==> src/rtl/phy_pattern_gen.sv <==
// Multi-lane PHY symbol stimulus generator: COM preamble, payload burst, done pulse.
// State | meaning: IDLE wait for start | SYNC COM preamble | DATA payload beats | DONE done pulse
module phy_pattern_gen #(
    parameter int          LANES       = 4,
    parameter int          WIDTH       = 8,
    parameter int unsigned COM_SYMBOL  = 8'hBC,
    parameter int          SYNC_CYCLES = 10,
    parameter int          PAYLOAD_LEN = 8,
    parameter int unsigned STEP        = 8'h11
) (
    input  logic                   clk,
    input  logic                   reset,
    input  logic                   start,
    input  logic                   stop,
    input  logic [1:0]             mode,
    input  logic [LANES*WIDTH-1:0] pattern,
    output logic [LANES*WIDTH-1:0] out,
    output logic [LANES-1:0]       valid_out,
    output logic                   busy,
    output logic                   done
);

    localparam int MAXC = (SYNC_CYCLES > PAYLOAD_LEN) ? SYNC_CYCLES : PAYLOAD_LEN;
    localparam int CW   = (MAXC > 0) ? $clog2(MAXC + 1) : 1;
    localparam logic [WIDTH-1:0] COM       = WIDTH'(COM_SYMBOL);
    localparam logic [WIDTH-1:0] STEP_W    = WIDTH'(STEP);
    localparam logic [WIDTH-1:0] LANES_W   = WIDTH'(LANES);
    localparam logic [CW-1:0]    SYNC_LOAD = CW'((SYNC_CYCLES > 0) ? SYNC_CYCLES - 1 : 0);
    localparam logic [CW-1:0]    DATA_LOAD = CW'(PAYLOAD_LEN - 1);

    typedef enum logic [1:0] {IDLE, SYNC, DATA, DONE} state_t;

    state_t                 state, state_nx;
    logic [CW-1:0]          cnt, cnt_nx;
    logic [WIDTH-1:0]       n_base, n_nx;
    logic [1:0]             mode_q, mode_eff;
    logic [LANES*WIDTH-1:0] pattern_q, pattern_eff;
    logic                   accept;

    logic [LANES*WIDTH-1:0] out_nx;
    logic [LANES-1:0]       valid_nx;
    logic                   busy_nx, done_nx;
    logic [WIDTH-1:0]       idx, sym;

    assign accept      = (state == IDLE) && start && !stop;
    // The payload of a burst that skips SYNC is computed from the live inputs.
    assign mode_eff    = (state == IDLE) ? mode : mode_q;
    assign pattern_eff = (state == IDLE) ? pattern : pattern_q;

    always_ff @(posedge clk or posedge reset) begin
        if (reset) begin
            state     <= IDLE;
            cnt       <= '0;
            n_base    <= '0;
            mode_q    <= '0;
            pattern_q <= '0;
            out       <= {LANES{COM}};
            valid_out <= '0;
            busy      <= 1'b0;
            done      <= 1'b0;
        end else begin
            state     <= state_nx;
            cnt       <= cnt_nx;
            n_base    <= n_nx;
            out       <= out_nx;
            valid_out <= valid_nx;
            busy      <= busy_nx;
            done      <= done_nx;
            if (accept) begin
                mode_q    <= mode;
                pattern_q <= pattern;
            end
        end
    end

    always_comb begin
        state_nx = state;
        cnt_nx   = cnt;
        n_nx     = n_base;
        case (state)
            IDLE: begin
                cnt_nx = '0;
                n_nx   = '0;
                if (accept) begin
                    if (SYNC_CYCLES == 0) begin
                        state_nx = DATA;
                        cnt_nx   = DATA_LOAD;
                    end else begin
                        state_nx = SYNC;
                        cnt_nx   = SYNC_LOAD;
                    end
                end
            end
            SYNC: begin
                if (stop) begin
                    state_nx = IDLE;
                    cnt_nx   = '0;
                    n_nx     = '0;
                end else if (cnt == '0) begin
                    state_nx = DATA;
                    cnt_nx   = DATA_LOAD;
                    n_nx     = '0;
                end else begin
                    cnt_nx = cnt - 1'b1;
                end
            end
            DATA: begin
                if (stop || cnt == '0) begin
                    state_nx = stop ? IDLE : DONE;
                    cnt_nx   = '0;
                    n_nx     = '0;
                end else begin
                    cnt_nx = cnt - 1'b1;
                    n_nx   = n_base + LANES_W;
                end
            end
            default: begin
                state_nx = IDLE;
                cnt_nx   = '0;
                n_nx     = '0;
            end
        endcase
    end

    always_comb begin
        out_nx   = {LANES{COM}};
        valid_nx = '0;
        busy_nx  = (state_nx == SYNC) || (state_nx == DATA);
        done_nx  = (state_nx == DONE);
        idx      = '0;
        sym      = '0;
        if (state_nx == DATA) begin
            valid_nx = '1;
            for (int i = 0; i < LANES; i++) begin
                idx = n_nx + WIDTH'(i);
                case (mode_eff)
                    2'd1:    sym = '1 - STEP_W * idx;
                    2'd2:    sym = pattern_eff[i*WIDTH +: WIDTH];
                    default: sym = idx;
                endcase
                out_nx[i*WIDTH +: WIDTH] = sym;
            end
        end
    end

endmodule
==> config.mk <==
export PLATFORM = ihp-sg13g2
export DESIGN_NAME = phy_pattern_gen
export DESIGN_NICKNAME = d
export VERILOG_FILES = /design/src/rtl/phy_pattern_gen.sv
export SDC_FILE = /design/constraint.sdc
export NUM_CORES = 1
export LEC_CHECK = 0
export BUFFER_PORTS_ARGS = -buffer_cell sg13g2_buf_2
export CORE_ASPECT_RATIO = 1.2
export CORE_MARGIN = 20
export CORE_UTILIZATION = 50
export DETAILED_ROUTE_END_ITERATION = 7
export GPL_TIMING_DRIVEN = 0
export PLACE_DENSITY = 0.7
export SLEW_MARGIN = 20
export SYNTH_ARGS = -nofsm -noshare
export SYNTH_HDL_FRONTEND = slang
export SYNTH_SLANG_ARGS = --single-unit
==> constraint.sdc <==
create_clock -name clk -period 2.8 [get_ports clk]
set_input_delay 0.56 -clock clk [delete_from_list [all_inputs] [get_ports clk]]
set_output_delay 0.56 -clock clk [all_outputs]
set_load 0.05 [all_outputs]
; ---- Word-level counts from Yosys, hierarchy flattened
; Index checks and enable logic that the tools add are counted.
[totals]
reg_bits = 86
input_bits = 38
output_inout_bits = 38
wordCells = 59
[classes]
n_addsub = 9
n_mul = 4
n_eq_ne = 7
mux = 23
n_reduce_logical = 7
[ops]
columns = op, n
row1 = $pmux 8 s2, 5
row2 = $mux 32, 2
row3 = $mul 5x8->8 const A, 4
row4 = $sub 8x8->8 const A, 4
row5 = $mux 8, 3
row6 = $mux 4, 5
row7 = $add 8x2->8 const B, 2
row8 = $mux 2, 6
row9 = $pmux 4 s3, 1
row10 = $add 8x1->8 const B, 1
row11 = $add 8x3->8 const B, 1
row12 = $eq 2x2->1 const B, 4
row13 = $eq 2x1->1 const B, 3
row14 = $pmux 2 s3, 1
row15 = $logic_not 4->1, 1
row16 = $sub 4x1->4 const B, 1
row17 = $logic_and 1x1->1, 2
row18 = $logic_not 2->1, 1
row19 = $logic_or 1x1->1, 2
row20 = $logic_not 1->1, 1

; ---- Depth between registers and ports, before layout
; Gate-level depths: netlist (run 1).
[logic_depth]
depth_word = 9
mapped_depth = 12
ltp_nobuf = 10

; ---- Worst setup path before layout (run 1)
; OpenSTA, ideal clock, no wires.
[synth_path]
path_kind = input port to flip-flop
start = in stop
end = reg out[31]
setup_time_ns = 0.139
arrival_ns = 1.629
required_time_ns = 2.661
path_slack_ns = 1.032
stages = 11
n_path_buf = 2
path_cell_list = buf_1 > nor3_2 > nand2_1 > buf_4 > inv_2 > nand2b_1 > a221oi_1 > or3_1 > o21ai_1 > xor2_1 > a221oi_1
[synth_via]
elab_chain_len = 8
word_cells_on_any_way = 17
classes_between = add/sub: 2 / mul: 1 / eq/ne: 1 / mux: 10 / reduce/logical: 3
[synth_rtl]
columns = item, line_no
row1 = "start, declared", 14  ; input logic stop,
row2 = $logic_or 1x1->1, 108  ; if (stop || cnt == '0) begin
row3 = $mux 8, 108
row4 = $pmux 8 s2 (*), 80  ; case (state)
row5 = via n_nx[1], 35  ; logic [WIDTH-1:0] n_base, n_nx;
row6 = $add 8x2->8 (*), 135  ; idx = n_nx + WIDTH'(i);
row7 = $mul 5x8->8, 137  ; 2'd1: sym = '1 - STEP_W * idx;
row8 = $sub 8x8->8, 137
row9 = $pmux 8 s2 (*), 136  ; case (mode_eff)
row10 = $mux 32 (*), 132  ; if (state_nx == DATA) begin
row11 = "end signal, assigned", 57  ; out <= {LANES{COM}};
row12 = "end signal, assigned", 65  ; out <= out_nx;
row13 = "end, declared", 17  ; output logic [LANES*WIDTH-1:0] out,
; Mark *: on every way through the listed nets, which the timed path passes. The rest lies on a longest branch.
; A chain may end at the register's enable or synchronous reset.

; ---- Final worst setup path (run 1)
[layout_path]
start = reg state[1]
end = reg out[15]
[layout_via]
elab_chain_len = 7
word_cells_on_any_way = 21
classes_between = add/sub: 2 / mul: 1 / eq/ne: 5 / mux: 10 / reduce/logical: 3
[layout_rtl]
columns = item, line_no
row1 = "start, declared", 33  ; state_t state, state_nx;
row2 = "start signal, assigned", 62  ; state <= state_nx;
row3 = $eq 2x2->1 (tied with other cells), 80
row4 = $pmux 8 s2 / $logic_and 1x1->1 (equally long branches), "80, 45"
row5 = $add 8x1->8 / $logic_and 1x1->1 (equally long branches), "135, 45"
row6 = $mul 5x8->8 / $mux 2 (equally long branches), "137, 84"
row7 = $sub 8x8->8 / $pmux 2 s3 (equally long branches), "137, 80"
row8 = $pmux 8 s2 / $eq 2x2->1 (equally long branches), "136, 132"
row9 = $mux 32 (*), 132
; Mark *: on every way between the ends. The rest lies on a longest branch, timed or not.

==> summary.md, run 1 <==
| Metric | Value |
|---|---|
| Crit path DAT | 2.59 ns |
| Post-route setup TNS | 0 ns |
| Synthesized area per cell | 15.8 sq um |
| Yosys warns | 1 |
| Mapped Nets | 644 |
| Number of core rows | 39 |
| Grt peak-use layer | Metal2 |
| Metal3 WL | 9.67 mm |
| Buffers on Ports | 75 |
| Multi-input logic area | 4810 sq um |
| CTS tree | done |
| Final setup fails | 0 |
| Most frequent cells in the layout | 96 x buf_1, 84 x buf_2, 83 x dfrbpq_1 |
| Worst-case clock skew | 0.0120 ns |
| Clock Latency Late Sink | 0.30 ns |
| Slew headroom | 86.1% |
| Core footprint | 18500 sq um |
| Share of layout cells above drive strength 1 | 16.0% |
| Metal2 Use GR | 27.5% |
| Placed insts | 740 |
| Worst Setup End Kind | flip-flop |
| Height of the die | 192 microns |
| Tmin final | 2.43 ns |
| H-tree depth | 4 |
| Power per cell area | 461 nW/um^2 |
| Yosys top cell area share | 42.5% |
| N_diodes | 0 |
| Total power | 5310 uW |
| GR Metal3 Demand/Resource | 14.5% |
| Max-slew violations | 0 |
| Placed cell area | 10700 sq um |
| I/O pin count | 76 |
| Setup bufs post-CTS | 0 |
| Leakage | 0.503 uW |
| Metal2 wire length | 12.4 mm |
| Die ar. | 31900 sq um |
| Vias in the first global route | 5251 |
| Layout Nets | 797 |
| Vias/cell | 6.89 |
| Final hold violations | 0 |
| Outcome | finished, violations left |
| Failing checks | max-fanout violations |
| DR WL/cell | 31.0 microns |
| Clock tree buffer depth | 2 |
| Clock Pin Slew Worst Setup and Hold Paths | 0.03 ns |
| Setup CP Type | reg -> reg |
| Synth cell types | 35 |
| # DRC | 0 |
| Max-cap viol count | 0 |
| Total Wirelength | 23.9 mm |
| Final std cells w/o fill | 770 |
| Drt pass-1 iters | 5 |
| WP data required | 2.96 ns |
| Post-route cell area | 11500 sq um |
| GR Util Metal4 | 0.834% |
| RSZ-0062 raised after global routing | false |
| Initial Util | 51.7% |
| Detail Route Metal4 WL | 1.82 mm |
| Die Width | 166 microns |
| Main synth FF type | dfrbpq_1 |
| Vias after detailed routing | 5309 |
| Post-CTS sizing | 0 |
| Max Fclk | 412 MHz |
| Register area | 4070 sq um |
| Fill count | 1008 |
| Slew @ Worst Pin | 0.350 ns |
| Most common cell after layout, fill and taps aside | buf_1 |
| Seq/Total Area, Yosys | 42.5% |
| GRT overflow | 0 |
| Register bit total from synthesis | 83 |
| CTS Buf Count | 17 |
| CP Launch Type | flip-flop |
| Area Overhead vs Synth | 20.1% |
| Clock sinks | 83 |
| Pins over their fanout limit | 1 |
| Area contributors post-synth | dfrbpq_1 42%, mux2_1 10%, xnor2_1 4.9% |
| Hold Worst Slack | 0.319 ns |
| Total Routing Usage GR | 10.2% |
| Worst Hold Class | reg -> reg |
| Final ANT Viol Nets | 0 |
| Synth area leader | dfrbpq_1 |
| VDD IR max | 0.00548 V |
| Root Buffer | buf_8 |
| Synth Cell Area | 9580 sq um |
| Period utilization | 86.7% |
| DRT iter0 DRCs | 431 |
| Hpwl dp | 19.3 mm |
| Tap cells | 0 |
| Largest net degree at the start of global routing | 17 |
| Syn Inst Count | 606 |
| Crit path max fanout | 8 |
| First-pass GRT wire length | 36.6 mm |
| GPL Wtd Cong | 0.532 |
| Cts hold-fix bufs | 0 |
| Initial antenna violation count | 0 |
-- metal layers --
metal   share of wire (%)  vias up
Metal5              0.021        -
Metal4                7.6        4
Metal3                 40      290
Metal2                 52     2496
Metal1                  -     2519
-- sequential cells by signal, summed over array words and instances, names as in the netlist --
name,count
pattern_q,32
state,2
done,1
cnt,4
mode_q,2
busy,1
n_base,8
out,32
valid_out,1
-- power by group --
group	internal [uW]	switching, uW	total (uW)
Combinational	679	1120	1800
Sequential	2130	119	2250
Clock	869	392	1260
Total	3680	1630	5310
-- cell type report --
cell class	count	area share, %
timing repair buffer	134	9.64
buffer	56	4.46
inverter	32	1.59
sequential	83	35.3
multi-input combinational	435	41.8
clock inverter	13	0.615
clock buffer	17	6.51
-- Yosys cell counts (3+ instances only) --
master and instances:
nor3_1 17, nor2b_1 7, a21o_1 11, xor2_1 7, o21ai_1 42, buf_2 9, a22oi_1 13, nand4_1 9
a21oi_1 51, or3_1 4, dfrbpq_1 83, nand2b_1 12, a221oi_1 31, nor2_1 43, nand2_2 3, inv_1 29
mux2_1 53, and2_1 14, nand2_1 48, nor4_1 3, or2_1 5, buf_4 8, buf_1 37, xnor2_1 32
nand3_1 20
-- worst max-delay path: stages (launching register included) --
cell and delay [ns]:
dfrbpq_1 0.20, buf_8 0.08, buf_1 0.17, nor2b_2 0.22, buf_4 0.14, buf_1 0.18
a21o_1 0.15, buf_2 0.10, buf_4 0.10, buf_1 0.18, o21ai_1 0.08, a221oi_1 0.24
and3_2 0.23, xnor2_1 0.09, a221oi_1 0.14
-- cell families after synthesis --
kind of cell | count (synthesis) | synth area share, %
xor+xnor | 39 | 5.91
compound gates | 148 | 16.4
buf+inv | 88 | 7.28
simple gates | 195 | 17.9
flops | 83 | 42.5
mux | 53 | 10.0
-- worst paths after layout --
check | start | endpoint | slack, ns | cells after the start
max | state[1] | out[15] | 0.37 | 14
min in group asynchronous | reset | valid_out[2] | 0.84 | 4
max in group asynchronous | reset | out[9] | 1.27 | 7
min reg2reg | pattern_q[24] | pattern_q[24] | 0.32 | 1
max reg2reg | state[1] | out[15] | 0.37 | 14
min | pattern_q[24] | pattern_q[24] | 0.32 | 1
-- through the flow --
stage	utilization, %	worst slack (ns)
floorplan	-	0.594
global placement	55.3	0.00545
detailed placement	57.6	0.285
CTS	62.1	0.436
global route	62.1	0.200
finish	62.1	0.372
(Power assumes the default switching activity.)
==> run 2, diff against run 1 <==
--- a/config.mk
+++ b/config.mk
@@ -6,12 +6,14 @@
 export NUM_CORES = 1
 export LEC_CHECK = 0
 export BUFFER_PORTS_ARGS = -buffer_cell sg13g2_buf_2
+export CAP_MARGIN = 15
 export CORE_ASPECT_RATIO = 1.2
 export CORE_MARGIN = 20
 export CORE_UTILIZATION = 50
 export DETAILED_ROUTE_END_ITERATION = 7
 export GPL_TIMING_DRIVEN = 0
-export PLACE_DENSITY = 0.7
+export PLACE_DENSITY = 0.76
+export RECOVER_POWER = 25
 export SLEW_MARGIN = 20
 export SYNTH_ARGS = -nofsm -noshare
 export SYNTH_HDL_FRONTEND = slang
==> run 2 against run 1 <==
The run still ends with max-fanout violations unresolved. Total power fell by 0.24%. Maximum frequency is 3.8% lower. Sequential power barely moved. Die area unchanged. Critical endpoint is now out[31]. Highest routed layer unchanged.
==> summary.md, run 2 (synthesized netlist as in run 1, its figures left out) <==
| Metric | Value |
|---|---|
| Vias after detailed routing | 5345 (+0.68%) |
| Tap cells | 0 (unchanged) |
| Number of core rows | 39 (unchanged) |
| Root Buffer | buf_8 |
| Clock Latency Late Sink | 0.30 ns (about the same) |
| VDD IR max | 0.00574 V (+4.8%) |
| Worst Hold Path Cells | 1 (unchanged) |
| Clock sinks | 83 (unchanged) |
| Setup bufs post-CTS | 0 (unchanged) |
| Die Width | 166 microns (unchanged) |
| Total Wirelength | 23.8 mm (-0.39%) |
| R2R depth | 15 (+1) |
| Most common cell after layout, fill and taps aside | buf_1 |
| Metal2 wire length | 11.8 mm (-5.1%) |
| Post-CTS sizing | 0 (unchanged) |
| GPL Wtd Cong | 0.507 (-4.8%) |
| Initial antenna violation count | 0 (unchanged) |
| DR WL/cell | 30.9 microns (-0.26%) |
| Hold Startpoint | pattern_q[17] |
| CTS Buf Count | 17 (unchanged) |
| Power per cell area | 461 nW/um^2 (-0.14%) |
| N_diodes | 0 (unchanged) |
| FF-to-FF End | out[31] |
| Tmin final | 2.52 ns (+0.0961 ns) |
| Slew @ Worst Pin | 0.362 ns (+0.0129 ns) |
| Clock Pin Slew Worst Setup and Hold Paths | 0.03 ns (about the same) |
| Final hold violations | 0 (unchanged) |
| Placed cell area | 10700 sq um (about the same) |
| Total Routing Usage GR | 10.1% (-0.15 points) |
| Outcome | finished, violations left |
| Die ar. | 31900 sq um (unchanged) |
| Final setup fails | 0 (unchanged) |
| Reg2reg start | state[0] |
| Top flop regs | out (32), pattern_q (32), n_base (8) |
| Cts hold-fix bufs | 0 (unchanged) |
| Post-route setup TNS | 0 ns (unchanged) |
| Drt pass-1 iters | 5 (unchanged) |
| Largest net degree at the start of global routing | 17 (unchanged) |
| Reg2Reg Setup Slack | 0.28 ns (-0.10 ns) |
| Vias/cell | 6.95 (+0.81%) |
| CP Launch Type | flip-flop |
| Setup CP Type | reg -> reg |
| GRT overflow | 0 (unchanged) |
| Layout Nets | 796 (-0.13%) |
| Worst Hold Class | reg -> reg |
| Slew headroom | 85.5% (-0.51 points) |
| Core footprint | 18500 sq um (unchanged) |
| Vias in the first global route | 5161 (-1.7%) |
| First-pass GRT wire length | 35.9 mm (-1.7%) |
| Hpwl dp | 19.0 mm (-1.8%) |
| Max-cap viol count | 0 (unchanged) |
| H-tree depth | 4 (unchanged) |
| # DRC | 0 (unchanged) |
| Crit path DAT | 2.68 ns (+0.09 ns) |
| Worst Setup End Kind | flip-flop |
| Detail Route Metal4 WL | 2.68 mm (+47%) |
| Initial Util | 51.7% (unchanged) |
| Min-Delay Endpoint | pattern_q[17] |
| Period utilization | 90.1% (+3.4 points) |
| Max-slew violations | 0 (unchanged) |
| Post-route cell area | 11500 sq um (about the same) |
| Clock tree buffer depth | 2 (unchanged) |
| Leakage | 0.513 uW (+2.0%) |
| Share of layout cells above drive strength 1 | 15.6% (-0.37 points) |
| Placed insts | 739 (-0.14%) |
| I/O pin count | 76 (unchanged) |
| Most frequent cells in the layout | 97 x buf_1, 83 x dfrbpq_1, 82 x buf_2 |
| Worst-case clock skew | 0.0123 ns (+0.000224 ns) |
| Area Overhead vs Synth | 20.0% (about the same) |
| Failing checks | max-fanout violations |
| Height of the die | 192 microns (unchanged) |
| Max Fclk | 396 MHz (-3.8%) |
| Final std cells w/o fill | 769 (-0.13%) |
| Pins over their fanout limit | 1 (unchanged) |
| DRT iter0 DRCs | 519 (+20%) |
| WP data required | 2.95 ns (about the same) |
| Final ANT Viol Nets | 0 (unchanged) |
| Crit path max fanout | 8 (unchanged) |
| Metal3 WL | 9.32 mm (-3.5%) |
| Buffers on Ports | 75 (unchanged) |
| RSZ-0062 raised after global routing | false |
| CTS tree | done |
-- run 2: layout make-up --
cell class / count / area [sq um]
Fill cell: 957 / 7050
Multi-Input combinational cell: 435 / 4810
Sequential cell: 83 / 4070
Timing Repair Buffer: 133 / 1100
Clock buffer: 17 / 749
Buffer: 56 / 512
Inverter: 32 / 183
Clock inverter: 13 / 70.8
-- run 2: worst max path at each step --
stage | startpoint | to | slack, ns
5_1_grt | state[0] | out[31] | 0.12
4_1_cts | state[1] | out[30] | 0.39
6_report | state[0] | out[31] | 0.28
3_5_place_dp | stop | out[31] | 0.29
2_1_floorplan | reset | busy | 0.59
3_3_place_gp | reset | state[1] | 0.07
-- run 2: metal layers --
metal / track usage, % / part of all wire (%) / vias up
Metal1: - / - / 2506
Metal2: 27.0 / 49 / 2458
Metal3: 14.0 / 39 / 379
Metal4: 1.24 / 11 / 2
Metal5: 0 / 0.084 / -
-- run 2: critical path, stage by stage, from the launching register on --
cell           delay, ns
dfrbpq_1            0.18
dlygate4sd2_1       0.22
buf_1               0.19
xnor2_1             0.23
nor3_2              0.17
nand2_1             0.09
buf_4               0.09
buf_1               0.17
inv_2               0.08
buf_1               0.21
nand2b_1            0.14
a221oi_1            0.16
or3_1               0.13
o21ai_1             0.08
xor2_1              0.12
a221oi_1            0.14
-- run 2: stage by stage --
stage	hold slack, ns	total power, uW	util, %	setup slack, ns
final	0.319	5300	62.0	0.276
after global routing	0.332	5520	62.0	0.124
after CTS	0.321	5300	62.0	0.388
after detailed placement	0.310	4000	57.6	0.294
after global placement	0.309	3860	55.3	0.0688
after floorplan	0.299	3440	-	0.594
-- run 2: report_power, final --
group / switching, uW / internal [uW] / total, uW
clock: 402 / 869 / 1270
sequential: 116 / 2130 / 2250
combinational: 1100 / 676 / 1780
total: 1620 / 3680 / 5300
==> run 3, diff against run 2 <==
--- a/config.mk
+++ b/config.mk
@@ -13,7 +13,7 @@
 export DETAILED_ROUTE_END_ITERATION = 7
 export GPL_TIMING_DRIVEN = 0
 export PLACE_DENSITY = 0.76
-export RECOVER_POWER = 25
+export RECOVER_POWER = 100
 export SLEW_MARGIN = 20
 export SYNTH_ARGS = -nofsm -noshare
 export SYNTH_HDL_FRONTEND = slang
==> run 3 against run 2 <==
The run still ends with max-fanout violations unresolved. Sequential power barely moved. Maximum frequency fell by 0.50%. First-iteration DRC count grew 2.1%. Core utilization down 0.56 points. Die area unchanged. Sequential cell count unchanged. Highest routed layer unchanged. Clock-buffer cell count stayed put. Critical path type unchanged. Routed wire length shrank 0.39%. Worst hold slack hardly changed.
==> summary.md, run 3 (synthesized netlist as in run 1, its figures left out) <==
| Metric | Value |
|---|---|
| Area Overhead vs Synth | 18.9% |
| Placed cell area | 10700 sq um (unchanged) |
| Top delay family on crit path | buffers and inverters |
| Vias after detailed routing | 5324 (-0.39%) |
| Worst setup path start | state[1] |
| # DRC | 0 (unchanged) |
| Layout Nets | 796 (unchanged) |
| Clock tree buffer depth | 2 (unchanged) |
| Most frequent cells in the layout | 139 x buf_1, 83 x dfrbpq_1, 53 x mux2_1 |
| Top flop regs | out (32), pattern_q (32), n_base (8) |
| Clock power frac | 24.2% (+0.2 points) |
| Tap cells | 0 (unchanged) |
| Pins over their fanout limit | 1 (unchanged) |
| Slew headroom | 85.0% (-0.55 points) |
| WP data required | 2.95 ns (about the same) |
| Setup bufs post-CTS | 0 (unchanged) |
| Tmin final | 2.54 ns (+0.0126 ns) |
| Hold Startpoint | pattern_q[17] |
| Cts hold-fix bufs | 0 (unchanged) |
| Share of layout cells above drive strength 1 | 9.62% (-6.0 points) |
| Final worst slack | 0.263 ns (-0.0126 ns) |
| Worst path cell trace | buf_1, buf_1, nor2b_2, buf_1, buf_1, a21o_1, buf_1, buf_4, buf_1, nand2_2, inv_1, o21ai_1, o21ai_1, a22oi_1, o21ai_1 |
| Crit path DAT | 2.69 ns (about the same) |
| Post-CTS sizing | 0 (unchanged) |
| Post-route setup TNS | 0 ns (unchanged) |
| Setup CP Type | reg -> reg |
| Vias in the first global route | 5161 (unchanged) |
| Post-route cell area | 11400 sq um (-0.90%) |
| First-pass GRT wire length | 35.9 mm (unchanged) |
| Clock Latency Late Sink | 0.30 ns (about the same) |
| Crit path max fanout | 8 (unchanged) |
| H-tree depth | 4 (unchanged) |
| Core footprint | 18500 sq um (unchanged) |
| CP max stage delay | 0.23 ns (about the same) |
| Power per cell area | 461 nW/um^2 (+0.13%) |
| Clock Pin Slew Worst Setup and Hold Paths | 0.03 ns (about the same) |
| Hpwl dp | 19.0 mm (unchanged) |
| Final hold violations | 0 (unchanged) |
| Leakage | 0.513 uW (about the same) |
| Combinational share of power | 33.0% (-0.5 points) |
| Final ANT Viol Nets | 0 (unchanged) |
| CP max stage cell | nor2b_2 |
| Vias/cell | 6.92 (-0.39%) |
| Initial antenna violation count | 0 (unchanged) |
| Number of core rows | 39 (unchanged) |
| CP dominant cell by count | buf_1 |
| Worst path bufs/invs | 8 (+2) |
| N_diodes | 0 (unchanged) |
| Total Routing Usage GR | 10.1% (unchanged) |
| Fill count | 979 (+2.3%) |
| Total Wirelength | 23.7 mm (-0.39%) |
| Max Fclk | 394 MHz (-0.50%) |
| DRT iter0 DRCs | 530 (+2.1%) |
| Multi-input logic area | 4810 sq um (-0.15%) |
| Die Width | 166 microns (unchanged) |
| CTS tree | done |
| VDD IR max | 0.00897 V (+56%) |
| Reg2reg start | state[1] |
| Max-slew violations | 0 (unchanged) |
| Worst Setup End Kind | flip-flop |
| GRT overflow | 0 (unchanged) |
| Seq pwr share | 42.8% (+0.3 points) |
| Final setup fails | 0 (unchanged) |
| Power Internal | 3640 uW (-1.0%) |
| DP Worst Slack | 0.294 ns (unchanged) |
| Die ar. | 31900 sq um (unchanged) |
| CP Launch Type | flip-flop |
| Slew @ Worst Pin | 0.376 ns (+0.0138 ns) |
| Max-cap viol count | 0 (unchanged) |
| Worst Hold Class | reg -> reg |
| I/O pin count | 76 (unchanged) |
| GPL Wtd Cong | 0.507 (unchanged) |
| Outcome | finished, violations left |
| Clock sinks | 83 (unchanged) |
| Root Buffer | buf_8 |
| Sw Pwr | 1620 uW (-0.18%) |
| Buffers on Ports | 75 (unchanged) |
| Reg2Reg Setup Slack | 0.26 ns (about the same) |
| DR WL/cell | 30.8 microns (-0.39%) |
| Most common cell after layout, fill and taps aside | buf_1 |
| Register area | 4070 sq um (unchanged) |
| Worst-case clock skew | 0.0132 ns (+0.000955 ns) |
| Largest net degree at the start of global routing | 17 (unchanged) |
| Initial Util | 51.7% (unchanged) |
| RSZ-0062 raised after global routing | false |
| CTS Buf Count | 17 (unchanged) |
| Switch share | 30.7% (+0.18 points) |
| Failing checks | max-fanout violations |
| Height of the die | 192 microns (unchanged) |
| Period utilization | 90.6% (+0.45 points) |
| Drt pass-1 iters | 5 (unchanged) |
==> run 3: cell types whose count changed in the layout (fill, tap and decap cells not counted), sizes merged <==
cell	delta
buf	-2
dlygate4sd2	+2
==> run 3: power groups by stage <==
| stage | Combinational, uW | Clock [uW] | Sequential [uW] |
|---|---|---|---|
| after floorplan | 1150 | 0 | 2300 |
| after global placement | 1600 | 0 | 2250 |
| after detailed placement | 1740 | 0 | 2260 |
| after CTS | 1760 | 1290 | 2250 |
| after global routing | 1870 | 1330 | 2270 |
| final | 1740 | 1270 | 2250 |
==> run 3: layout make-up <==
class                           count  area share [%]
Buffer                             56            4.25
Multi-Input combinational cell    435            42.2
Inverter                           32            1.61
Clock inverter                     13           0.621
Timing Repair Buffer              133            9.05
Clock buffer                       17            6.58
Sequential cell                    83            35.7
==> run 3: worst reg2reg max path: cells and delay by family, from the launching register on <==
| family | cells | stage delay, ns |
|---|---|---|
| flops | 1 | 0.18 |
| buf+inv | 8 | 1.27 |
| simple gates | 2 | 0.38 |
| compound gates | 5 | 0.58 |
==> run 3: metrics by stage <==
stage,power (uW),std cells,hold slack [ns],utilization [%]
after floorplan,3440,606,0.299,-
after global placement,3860,681,0.309,55.3
after detailed placement,4000,739,0.310,57.6
after CTS,5300,769,0.321,62.0
after global routing,5480,769,0.332,61.4
final,5260,769,0.319,61.4
==> run 3: metal layers <==
layer | wire length (microns) | up-vias | global-route usage, %
Metal5 | 13 | - | 0
Metal4 | 2640 | 4 | 1.24
Metal3 | 9240 | 369 | 14.0
Metal2 | 11800 | 2447 | 27.0
Metal1 | - | 2504 | -
==> run 3: worst paths after layout <==
path	end	depth (start not counted)
setup / recovery	out[30]	15
setup reg to reg	out[30]	15
min in group asynchronous	out[29]	4
hold / removal	pattern_q[17]	1
hold reg to reg	pattern_q[17]	1
max in group asynchronous	pattern_q[14]	6
